### src/rtl/kw_clock_div_prog_if.sv
// Divisor configuration handshake between a controller (master) and the
// programmable clock divider (slave).
interface kw_clock_div_prog_if #(
    parameter int WIDTH = 8
);
    logic             cfg_valid;
    logic [WIDTH-1:0] cfg_div;
    logic             cfg_ready;
    logic             cfg_err;

    modport master (
        output cfg_valid,
        output cfg_div,
        input  cfg_ready,
        input  cfg_err
    );

    modport slave (
        input  cfg_valid,
        input  cfg_div,
        output cfg_ready,
        output cfg_err
    );
endinterface

### src/rtl/kw_clock_div_prog.sv
// Runtime-programmable integer clock divider with a registered, glitch-free
// output. Divisor and enable changes take effect only at period boundaries.
module kw_clock_div_prog #(
    parameter int WIDTH       = 8,
    parameter int DEFAULT_DIV = 4
) (
    input  logic                 i_clock,
    input  logic                 reset,
    input  logic                 testmode,
    input  logic                 en,
    kw_clock_div_prog_if.slave   cfg,
    output logic                 o_clock,
    output logic                 o_tick,
    output logic                 o_running,
    output logic [WIDTH-1:0]     o_div
);

    typedef enum logic {ST_IDLE = 1'b0, ST_RUN = 1'b1} state_t;

    state_t           state_q, state_d;
    logic [WIDTH-1:0] cnt_q, cnt_d;
    logic [WIDTH-1:0] cur_div_q, cur_div_d;
    logic [WIDTH-1:0] pend_div_q, pend_div_d;
    logic             pend_vld_q, pend_vld_d;
    logic             clk_q, clk_d;
    logic             tick_q, tick_d;
    logic             err_q, err_d;

    logic [WIDTH-1:0] half;
    logic [WIDTH-1:0] cnt_inc;
    logic             at_boundary;
    logic             accept;
    logic             bad_div;

    assign half        = cur_div_q >> 1;
    assign cnt_inc     = cnt_q + WIDTH'(1);
    assign at_boundary = (cnt_q == (cur_div_q - WIDTH'(1)));
    assign accept      = cfg.cfg_valid & ~pend_vld_q;
    assign bad_div     = (cfg.cfg_div < WIDTH'(2));

    // State register and datapath registers
    always_ff @(posedge i_clock or posedge reset) begin
        if (reset) begin
            state_q    <= ST_IDLE;
            cnt_q      <= '0;
            cur_div_q  <= WIDTH'(DEFAULT_DIV);
            pend_div_q <= '0;
            pend_vld_q <= 1'b0;
            clk_q      <= 1'b0;
            tick_q     <= 1'b0;
            err_q      <= 1'b0;
        end else begin
            state_q    <= state_d;
            cnt_q      <= cnt_d;
            cur_div_q  <= cur_div_d;
            pend_div_q <= pend_div_d;
            pend_vld_q <= pend_vld_d;
            clk_q      <= clk_d;
            tick_q     <= tick_d;
            err_q      <= err_d;
        end
    end

    // Next-state logic
    always_comb begin
        state_d = state_q;
        case (state_q)
            ST_IDLE: if (en) state_d = ST_RUN;
            ST_RUN:  if (at_boundary && !en) state_d = ST_IDLE;
            default: state_d = ST_IDLE;
        endcase
    end

    // Datapath next values
    always_comb begin
        cnt_d      = cnt_q;
        cur_div_d  = cur_div_q;
        pend_div_d = pend_div_q;
        pend_vld_d = pend_vld_q;
        clk_d      = clk_q;
        tick_d     = 1'b0;
        err_d      = accept & bad_div;

        case (state_q)
            ST_IDLE: begin
                clk_d = 1'b0;
                // A divisor left pending by a stop is applied here, since
                // IDLE behaves as a permanent period boundary.
                if (pend_vld_q) begin
                    cur_div_d  = pend_div_q;
                    pend_vld_d = 1'b0;
                end
                if (accept && !bad_div) begin
                    cur_div_d = cfg.cfg_div;
                end
                if (en) begin
                    cnt_d  = '0;
                    clk_d  = 1'b1;
                    tick_d = 1'b1;
                end
            end
            ST_RUN: begin
                if (!at_boundary) begin
                    cnt_d = cnt_inc;
                    clk_d = (cnt_inc < half);
                end else begin
                    if (pend_vld_q) begin
                        cur_div_d  = pend_div_q;
                        pend_vld_d = 1'b0;
                    end
                    cnt_d = '0;
                    if (en) begin
                        clk_d  = 1'b1;
                        tick_d = 1'b1;
                    end else begin
                        clk_d = 1'b0;
                    end
                end
                // accept implies pend_vld_q==0, so no conflict with the boundary apply
                if (accept && !bad_div) begin
                    pend_div_d = cfg.cfg_div;
                    pend_vld_d = 1'b1;
                end
            end
            default: begin
                cnt_d = '0;
                clk_d = 1'b0;
            end
        endcase
    end

    // Outputs
    always_comb begin
        cfg.cfg_ready = ~pend_vld_q;
        cfg.cfg_err   = err_q;
        o_running     = (state_q == ST_RUN);
        o_tick        = tick_q;
        o_div         = cur_div_q;
        o_clock       = testmode ? i_clock : clk_q;
    end

endmodule

### src/flat_wrapper.sv
// flat-port wrapper written by rule: the top's interface ports become plain ports
module kw_clock_div_prog_flat 
#(
    parameter int WIDTH       = 8,
    parameter int DEFAULT_DIV = 4
)
  (i_clock, reset, testmode, en, o_clock, o_tick, o_running, o_div, cfg_cfg_valid, cfg_cfg_div, cfg_cfg_ready, cfg_cfg_err);
  kw_clock_div_prog_if #(.WIDTH(WIDTH)) cfg_i ();
  input  logic i_clock;
  input  logic reset;
  input  logic testmode;
  input  logic en;
  output logic o_clock;
  output logic o_tick;
  output logic o_running;
  output logic [WIDTH-1:0] o_div;
  input wire logic [$bits(cfg_i.cfg_valid)-1:0] cfg_cfg_valid;
  input wire logic [$bits(cfg_i.cfg_div)-1:0] cfg_cfg_div;
  output wire logic [$bits(cfg_i.cfg_ready)-1:0] cfg_cfg_ready;
  output wire logic [$bits(cfg_i.cfg_err)-1:0] cfg_cfg_err;
  assign cfg_i.cfg_valid = cfg_cfg_valid;
  assign cfg_i.cfg_div = cfg_cfg_div;
  assign cfg_cfg_ready = cfg_i.cfg_ready;
  assign cfg_cfg_err = cfg_i.cfg_err;
  kw_clock_div_prog #(.WIDTH(WIDTH), .DEFAULT_DIV(DEFAULT_DIV)) u_core (.i_clock(i_clock), .reset(reset), .testmode(testmode), .en(en), .cfg(cfg_i), .o_clock(o_clock), .o_tick(o_tick), .o_running(o_running), .o_div(o_div));
endmodule
### config.mk
export PLATFORM = ihp-sg13g2
export DESIGN_NAME = kw_clock_div_prog_flat
export DESIGN_NICKNAME = d
export VERILOG_FILES = /design/src/rtl/kw_clock_div_prog_if.sv /design/src/rtl/kw_clock_div_prog.sv /design/src/flat_wrapper.sv
export SDC_FILE = /design/constraint.sdc
export NUM_CORES = 1
export LEC_CHECK = 0
export BUFFER_PORTS_ARGS = -buffer_cell sg13g2_buf_1
export CORE_UTILIZATION = 58
export CTS_CLUSTER_DIAMETER = 40
export DETAILED_ROUTE_END_ITERATION = 7
export GPL_TIMING_DRIVEN = 0
export PLACE_DENSITY = 0.81
export SLEW_MARGIN = 25
export SYNTH_ARGS = -nofsm -noshare
export SYNTH_HDL_FRONTEND = slang
export SYNTH_SLANG_ARGS = --single-unit
### constraint.sdc
create_clock -name i_clock -period 2 [get_ports i_clock]
set_input_delay 0.1 -clock i_clock [delete_from_list [all_inputs] [get_ports i_clock]]
set_output_delay 0.1 -clock i_clock [all_outputs]
set_load 0.01 [all_outputs]
# Word-level counts from Yosys, hierarchy flattened
# Index checks and enable logic that the tools add are counted.
word_totals:
  reg_bits: 29
  word_cells: 43
classes:
  addsub: 2
  n_lt_le_gt_ge: 2
  eq_ne: 4
  mux: 18
  bitwise_logic: 4
  n_reduce_logical: 5
ops:
  columns: ["op", "n"]
  rows:
  - ["$mux W8", 5]
  - ["$pmux W8 S2", 2]
  - ["$add A8 B1 Y8 const B", 1]
  - ["$eq A8 B8 Y1", 1]
  - ["$lt A8 B2 Y1 const B", 1]
  - ["$lt A8 B7 Y1", 1]
  - ["$pmux W1 S2", 4]
  - ["$sub A8 B1 Y8 const B", 1]
  - ["$mux W1", 7]
  - ["$ne A2 B2 Y1 const B", 2]
  - ["$ne A3 B3 Y1 const B", 1]
  - ["$and A1 B1 Y1", 2]
  - ["$logic_and A1 B1 Y1", 2]
  - ["$logic_not A1 Y1", 2]
  - ["$not A1 Y1", 2]
  - ["$reduce_and A2 Y1", 1]

# Logic depth before layout (Yosys ltp)
# Gate-level depths: netlist of the first run.
logic_depth:
  depth_word: 5
  ltp_mapped: 10

==> results.txt, run 1 <==
----------------------------------------------------
[Worst setup path]
  Maximum cell stage delay along the critical path ... 260 ps
  Count of buffer and inverter cells on the critical path ... 5
  Critical Path, Cell by Cell ... buf_4, buf_1, nand2b_1, or4_2, a221oi_1, a21oi_2, buf_2, buf_8, buf_2, o21ai_1, o21ai_1
  Type of element capturing the critical path ... flop
  Peak fanout along the critical path ... 8
  Arrival time at the worst endpoint ... 2030 ps
  CP Launch Type ... flop
  Launch point of the worst reg-to-reg path ... u_core.cnt_q[0]$_DFFE_PP0P_
  Worst r2r dst ... u_core.o_div[5]$_DFFE_PP0P_
  Class of the most critical setup path ... flop to flop
  Cell class contributing the biggest share of worst-path delay ... buffers and inverters
  Number of cells traversed by the worst register-to-register path ... 11
  Cell with the biggest individual delay on the critical path ... sg13g2_a221oi_1
  R2R setup slack ... 140 ps
  CP required ... 2170 ps

[Synthesis]
  Syn Inst Count ... 215
  Post-synth top area share ... 0.418
  Number of unique standard cell types used by synthesis ... 36
  Mean instance size in the synthesized netlist ... 15.8 sq um
  Number of warnings issued by yosys ... 1
  Synthesized net count ... 228
  Register bit count reported by yosys ... 29
  Area contributors post-synth ... sg13g2_dfrbpq_1, sg13g2_o21ai_1, sg13g2_mux2_1
  Sequential area share after synthesis ... 0.418
  Post-synth design cell area ... 3400 sq um
  Largest area contributor in the synthesized netlist ... sg13g2_dfrbpq_1
  Most used flip-flop cell after synthesis ... sg13g2_dfrbpq_1

[GRT]
  Largest net degree at the start of global routing ... 9
  First-pass GRT wire length ... 10,900 um
  GRT Util Overall ... 0.0804
  Number of global-route vias before repair ... 1,865
  Grt ovf ... 0
  Number of antenna violations at the first check in global routing ... 0

[Die]
  Starting density of the core ... 0.624
  Overall die width ... 112 um
  Std-Cell Rows ... 19
  Tap cell instance count ... 0
  Die Ht ... 112 um
  Die footprint ... 12,400 sq um
  Placeable Area ... 5450 sq um
  I/O pins ... 26

[Timing]
  Max Clock Freq ... 539 MHz
  RSZ-0062 raised after global routing ... false
  Final Critical Period ... 1860 ps
  Final Hold Violating Endpoints ... 0
  Relative slew slack ... 0.869
  Final critical-path share of the clock period ... 0.928
  Final setup fails ... 0
  Measured slew at the worst slew-check pin ... 330 ps
  Final critical-path setup slack ... 143 ps
  Worst clock skew ... 2.66 ps
  Post-route setup TNS ... 0 ps
  Max-slew violation count ... 0
  Pins over their fanout limit ... 0

[Clocking]
  CTS tree ... done
  Clock slew at reported path FFs ... 40 ps
  Latest clock arrival within the worst-skew pair ... 300 ps

[Placement]
  Total of buffers placed on input and output ports ... 25
  Number of placed instances with taps included ... 257
  Pre-CTS setup slack ... 57.7 ps
  RD Place Congestion ... 0.488
  Sum of net half-perimeters after detailed placement ... 4910 um

[Power and ir drop]
  Maximum ir drop on the vdd rail ... 0.00608 V
  Post-layout power ... 1.17 mW
  Cell Pwr Density ... 299 nW/um^2
  Leakage power of the design ... 120 nW

[Routing]
  DRC marker count from the first detailed-route iteration ... 138
  Metal2 wire length ... 3250 um
  Post-Route WL ... 6560 um
  Drt wl/cell ... 24.0 um
  Detailed-router iteration count before antenna repair ... 4
  Avg Vias per Cell ... 6.67
  Detailed-routed wire length on Metal4 ... 507 um
  Number of design rule violations left after detail routing ... 0
  Vias ... 1,822
  Antenna Nets Post-Route ... 0
  Routed length on Metal3 ... 2790 um

[Cells and area]
  Filler Cell Count ... 251
  Commonest non-fill, non-tap cells in the layout ... sg13g2_buf_1, sg13g2_dfrbpq_1, sg13g2_o21ai_1
  Area overhead of the layout relative to synthesis ... 15.2%
  Fraction of layout instances using a drive strength above 1 ... 0.125
  Final cell count without fillers ... 273
  Net count, final ... 285
  Most common library cell in the layout ignoring fill and taps ... sg13g2_buf_1
  Number of antenna cells inserted ... 0

[Hold path]
  Worst hold path stage count ... 2
  Worst min-delay path class ... input port to flop
  Hold Crit Endpoint ... u_core.pend_div_q[2]$_DFFE_PP0P_
  Startpoint of the most critical hold path ... cfg_cfg_div[2]

[Status]
  Result of the run ... finished clean

[Flow run]
  Max-cap viol count ... 0

----------------------------------------------------
Yosys cell counts, types with 2 or more instances:
master	n
sg13g2_a21oi_1	10
sg13g2_a21oi_2	3
sg13g2_buf_4	2
sg13g2_and3_1	2
sg13g2_a22oi_1	14
sg13g2_buf_2	2
sg13g2_a221oi_1	6
sg13g2_or2_1	2
sg13g2_o21ai_1	27
sg13g2_a21o_1	3
sg13g2_nor3_1	8
sg13g2_buf_1	5
sg13g2_nor2_1	11
sg13g2_nand2_2	2
sg13g2_dfrbpq_1	29
sg13g2_nand4_1	5
sg13g2_nand2_1	10
sg13g2_nand2b_2	2
sg13g2_xor2_1	2
sg13g2_xnor2_1	5
sg13g2_nor2b_1	10
sg13g2_or4_1	3
sg13g2_and2_1	8
sg13g2_buf_8	4
sg13g2_mux2_1	10
sg13g2_inv_1	10
sg13g2_nand2b_1	3
sg13g2_nand3_1	6
sg13g2_nor4_1	4
sequential cells by signal (all words and copies together), names as in the netlist:
signal / count
u_core.pend_vld_q: 1
u_core.clk_q: 1
u_core.o_tick: 1
u_core.o_running: 1
u_core.cnt_q: 8
u_core.pend_div_q: 8
u_core.cfg.cfg_err: 1
u_core.o_div: 8
power by group:
group / switching (mW) / total [mW] / internal [mW]
Clock: 0.161 / 0.392 / 0.231
Sequential: 0 / 0.757 / 0.757
Combinational: 0.0138 / 0.0207 / 0.00685
kinds of logic (layout without fill, tap and decap cells):
logic type	Yosys count	count (layout)	synth area share
buf+inv	23	81	0.0684
compound gates	63	63	0.193
simple gates	83	83	0.237
xor+xnor	7	7	0.0299
mux	10	10	0.0534
flops	29	29	0.418
per-layer routing:
| layer | GRT usage | part of all wire |
|---|---|---|
| Metal5 | 0 | 0.00061 |
| Metal4 | 0.0108 | 0.077 |
| Metal3 | 0.121 | 0.43 |
| Metal2 | 0.202 | 0.50 |
stage by stage:
stage               area, sq um  hold WS [ps]  utilization
floorplan                  3400           187            -
global placement           3580           249        0.657
detailed placement         3700           249        0.680
CTS                        3890          4.38        0.715
global route               3910          6.39        0.719
finish                     3910          24.5        0.719
worst max path at each step:
| stage | startpoint | end | cells after the start |
|---|---|---|---|
| after detailed placement | u_core.o_div[1]$_DFFE_PP0P_ | u_core.o_div[5]$_DFFE_PP0P_ | 11 |
| after floorplan | u_core.cnt_q[1]$_DFFE_PP0P_ | u_core.clk_q$_DFF_PP0_ | 10 |
| after global placement | u_core.o_div[1]$_DFFE_PP0P_ | u_core.o_div[0]$_DFFE_PP0P_ | 8 |
| after global routing | u_core.o_div[1]$_DFFE_PP0P_ | u_core.cnt_q[3]$_DFFE_PP0P_ | 11 |
| final | u_core.cnt_q[0]$_DFFE_PP0P_ | u_core.o_div[5]$_DFFE_PP0P_ | 11 |
| after CTS | u_core.o_div[1]$_DFFE_PP0P_ | u_core.o_div[5]$_DFFE_PP0P_ | 11 |
cell type report:
cell class | count | area (sq um) | share of cell area
Clock buffer | 13 | 181 | 0.0464
Clock inverter | 3 | 16.3 | 0.00417
Timing Repair Buffer | 42 | 318 | 0.0811
Multi-Input combinational cell | 163 | 1750 | 0.446
Buffer | 13 | 178 | 0.0454
Sequential cell | 29 | 1420 | 0.363
Inverter | 10 | 54.4 | 0.0139
what timing repair did:
action	CTS	global route
gates resized for setup	0	2
hold buffers	0	1
setup endpoints to repair	0	10
endpoints found under the hold margin	0	1
setup buffers	0	0
Note: power is estimated with default switching activity, not from simulation.
==> run 2: changes to the inputs <==
--- a/config.mk
+++ b/config.mk
@@ -10,6 +10,7 @@
 export CTS_CLUSTER_DIAMETER = 40
 export DETAILED_ROUTE_END_ITERATION = 7
 export GPL_TIMING_DRIVEN = 0
+export HOLD_SLACK_MARGIN = 0.03
 export PLACE_DENSITY = 0.81
 export SLEW_MARGIN = 25
 export SYNTH_ARGS = -nofsm -noshare
==> run 2 against run 1 <==
Net effect:
- sequential power hardly changed
- die area stayed put
- design area is 2.9% higher
- routed wire length is 4.1% higher
- final cell count is 2.6% higher
- maximum frequency hardly changed
- critical path type unchanged
- setup slack hardly changed
- clock skew is 1.3 ps higher
- largest cell class unchanged
- combinational power is 43% higher
- core utilization is 2.1 points higher
- worst hold slack better by 24 ps
- clock power hardly changed
==> results.txt, run 2 (synthesis gave the netlist of run 1 again) <==
----------------------------------------------------
[Cells and area]
  Fraction of layout instances using a drive strength above 1 ... 0.121 (-0.00311)
  Final cell area excluding filler cells ... 4030 sq um (+2.9%)
  Most common library cell in the layout ignoring fill and taps ... sg13g2_buf_1
  Final Util ... 0.740 (+0.0210)
  Commonest non-fill, non-tap cells in the layout ... sg13g2_buf_1, sg13g2_dfrbpq_1, sg13g2_o21ai_1
  Filler Cell Count ... 236 (-6.0%)
  Net count, final ... 292 (+2.5%)
  Final cell count without fillers ... 280 (+2.6%)
  Number of antenna cells inserted ... 0 (unchanged)
  Area overhead of the layout relative to synthesis ... 18.5%

[Routing]
  Post-Route WL ... 6830 um (+4.1%)
  DRC marker count from the first detailed-route iteration ... 146 (+5.8%)
  Vias ... 1,851 (+1.6%)
  Antenna Nets Post-Route ... 0 (unchanged)
  Detailed-router iteration count before antenna repair ... 4 (unchanged)
  Drt wl/cell ... 24.4 um (+1.5%)
  Number of design rule violations left after detail routing ... 0 (unchanged)
  Avg Vias per Cell ... 6.61 (-0.95%)

[Hold path]
  Startpoint of the most critical hold path ... en
  Worst min-delay path class ... input port to flop
  Worst hold path stage count ... 2 (unchanged)
  Hold Crit Endpoint ... u_core.o_tick$_DFF_PP0_

[Timing]
  Worst clock skew ... 3.91 ps (+1.25 ps)
  Max Clock Freq ... 539 MHz (about the same)
  Max-slew violation count ... 0 (unchanged)
  Final setup fails ... 0 (unchanged)
  Measured slew at the worst slew-check pin ... 329 ps (-0.211 ps)
  Post-route setup TNS ... 0 ps (unchanged)
  Final critical-path share of the clock period ... 0.928 (about the same)
  Pins over their fanout limit ... 0 (unchanged)
  Final Critical Period ... 1860 ps (+0.0930 ps)
  Relative slew slack ... 0.869 (about the same)
  Final Hold Violating Endpoints ... 0 (unchanged)
  RSZ-0062 raised after global routing ... false

[Worst setup path]
  Launch point of the worst reg-to-reg path ... u_core.o_div[4]$_DFFE_PP0P_
  CP Launch Type ... flop
  Peak fanout along the critical path ... 8 (unchanged)
  Number of cells traversed by the worst register-to-register path ... 12 (+1)
  Class of the most critical setup path ... flop to flop
  CP required ... 2170 ps (about the same)
  Type of element capturing the critical path ... flop
  Arrival time at the worst endpoint ... 2030 ps (about the same)
  Critical Path, Cell by Cell ... buf_4, buf_1, inv_1, a21oi_1, or4_1, a221oi_1, a21oi_2, buf_2, buf_8, buf_2, o21ai_1, o21ai_1
  Cell with the biggest individual delay on the critical path ... sg13g2_a221oi_1
  Worst r2r dst ... u_core.o_div[5]$_DFFE_PP0P_
  Maximum cell stage delay along the critical path ... 250 ps (about the same)
  R2R setup slack ... 140 ps (about the same)

[Die]
  Overall die width ... 112 um (unchanged)
  Die footprint ... 12,400 sq um (unchanged)
  Tap cell instance count ... 0 (unchanged)
  Std-Cell Rows ... 19 (unchanged)
  Die Ht ... 112 um (unchanged)
  Starting density of the core ... 0.624 (unchanged)
  Placeable Area ... 5450 sq um (unchanged)
  I/O pins ... 26 (unchanged)

[Clocking]
  CTS tree ... done
  Latest clock arrival within the worst-skew pair ... 290 ps (about the same)
  Clock slew at reported path FFs ... 40 ps (about the same)
  Number of buffers added for setup after CTS ... 0 (unchanged)

[Power and ir drop]
  Int Power ... 1.00 mW (+0.74%)
  Sequential fraction of design power ... 0.641 (-0.006)
  Maximum ir drop on the vdd rail ... 0.00415 V (-32%)
  Reported net switching power ... 179 uW (+2.2%)
  Cell Pwr Density ... 293 nW/um^2 (-1.9%)
  Switching part of the total power ... 0.151 (+0.00182)
  Post-layout power ... 1.18 mW (+0.95%)
  Leakage power of the design ... 117 nW (-2.6%)
  Clk pwr share ... 0.334 (about the same)
  Part of the total power dissipated in combinational logic ... 0.025 (+0.007)

[Flow run]
  Max-cap viol count ... 0 (unchanged)

[Placement]
  Area post-placement ... 3700 sq um (unchanged)
  RD Place Congestion ... 0.488 (unchanged)
  Number of placed instances with taps included ... 257 (unchanged)
  Sum of net half-perimeters after detailed placement ... 4910 um (unchanged)
  Total of buffers placed on input and output ports ... 25 (unchanged)

[GRT]
  Largest net degree at the start of global routing ... 9 (unchanged)
  First-pass GRT wire length ... 11,300 um (+4.1%)
  Grt ovf ... 0 (unchanged)
  Number of global-route vias before repair ... 1,898 (+1.8%)
  Number of antenna violations at the first check in global routing ... 0 (unchanged)
  GRT Util Overall ... 0.0842 (+0.00375)

[Status]
  Result of the run ... finished clean

----------------------------------------------------
run 2: changes by cell type in the layout (fill, tap and decap cells not counted):
| cell | before | now |
|---|---|---|
| sg13g2_dlygate4sd3_1 | 1 | 8 |
run 2: worst max path at each step:
stage,start,to,slack [ps],depth (start not counted)
after detailed placement,u_core.o_div[1]$_DFFE_PP0P_,u_core.o_div[5]$_DFFE_PP0P_,60,11
after floorplan,u_core.cnt_q[1]$_DFFE_PP0P_,u_core.clk_q$_DFF_PP0_,570,10
after global routing,u_core.o_div[1]$_DFFE_PP0P_,u_core.cnt_q[3]$_DFFE_PP0P_,10,11
final,u_core.o_div[4]$_DFFE_PP0P_,u_core.o_div[5]$_DFFE_PP0P_,140,12
after global placement,u_core.o_div[1]$_DFFE_PP0P_,u_core.o_div[0]$_DFFE_PP0P_,410,8
after CTS,u_core.o_div[1]$_DFFE_PP0P_,u_core.o_div[5]$_DFFE_PP0P_,30,11
run 2: layout make-up:
type,instances,area [sq um],area share
Multi-Input combinational cell,163,1750,0.433
Timing Repair Buffer,49,432,0.107
Sequential cell,29,1420,0.353
Clock inverter,3,16.3,0.00405
Clock buffer,13,181,0.0450
Buffer,13,178,0.0441
Inverter,10,54.4,0.0135
run 2: metal layers:
metal | up-vias | routed length [um] | global-route usage
Metal1 | 931 | - | -
Metal2 | 837 | 3540 | 0.216
Metal3 | 79 | 2830 | 0.123
Metal4 | 4 | 460 | 0.0101
Metal5 | - | 5 | 0
run 2: timing repair:
| item | in CTS | in global routing |
|---|---|---|
| hold buffers | 8 | 0 |
| resized for setup | 0 | 2 |
| hold endpoints to repair | 9 | 0 |
| setup endpoints to repair | 0 | 10 |
run 2: stage by stage:
step / setup WS (ps) / hold WS [ps]
6_report: 143 / 48.9
5_1_grt: 13.7 / 33.2
2_1_floorplan: 574 / 187
3_5_place_dp: 57.7 / 249
4_1_cts: 26.0 / 35.1
3_3_place_gp: 414 / 249
run 2: power by group through the flow:
| stage | logic (mW) | registers, mW | clock network, mW |
|---|---|---|---|
| global placement | 0.0170 | 0.766 | 0.0127 |
| detailed placement | 0.0194 | 0.765 | 0.0127 |
| CTS | 0.0288 | 0.757 | 0.402 |
| finish | 0.0297 | 0.757 | 0.394 |
| floorplan | 0.00659 | 0.765 | 0.00885 |
| global route | 0.0322 | 0.756 | 0.437 |
run 2: critical path, delay by kind of cell (launching register included):
family          cells  cell delay (ps)
simple gates        1              170
buf+inv             6              750
compound gates      5              630
flops               1              180
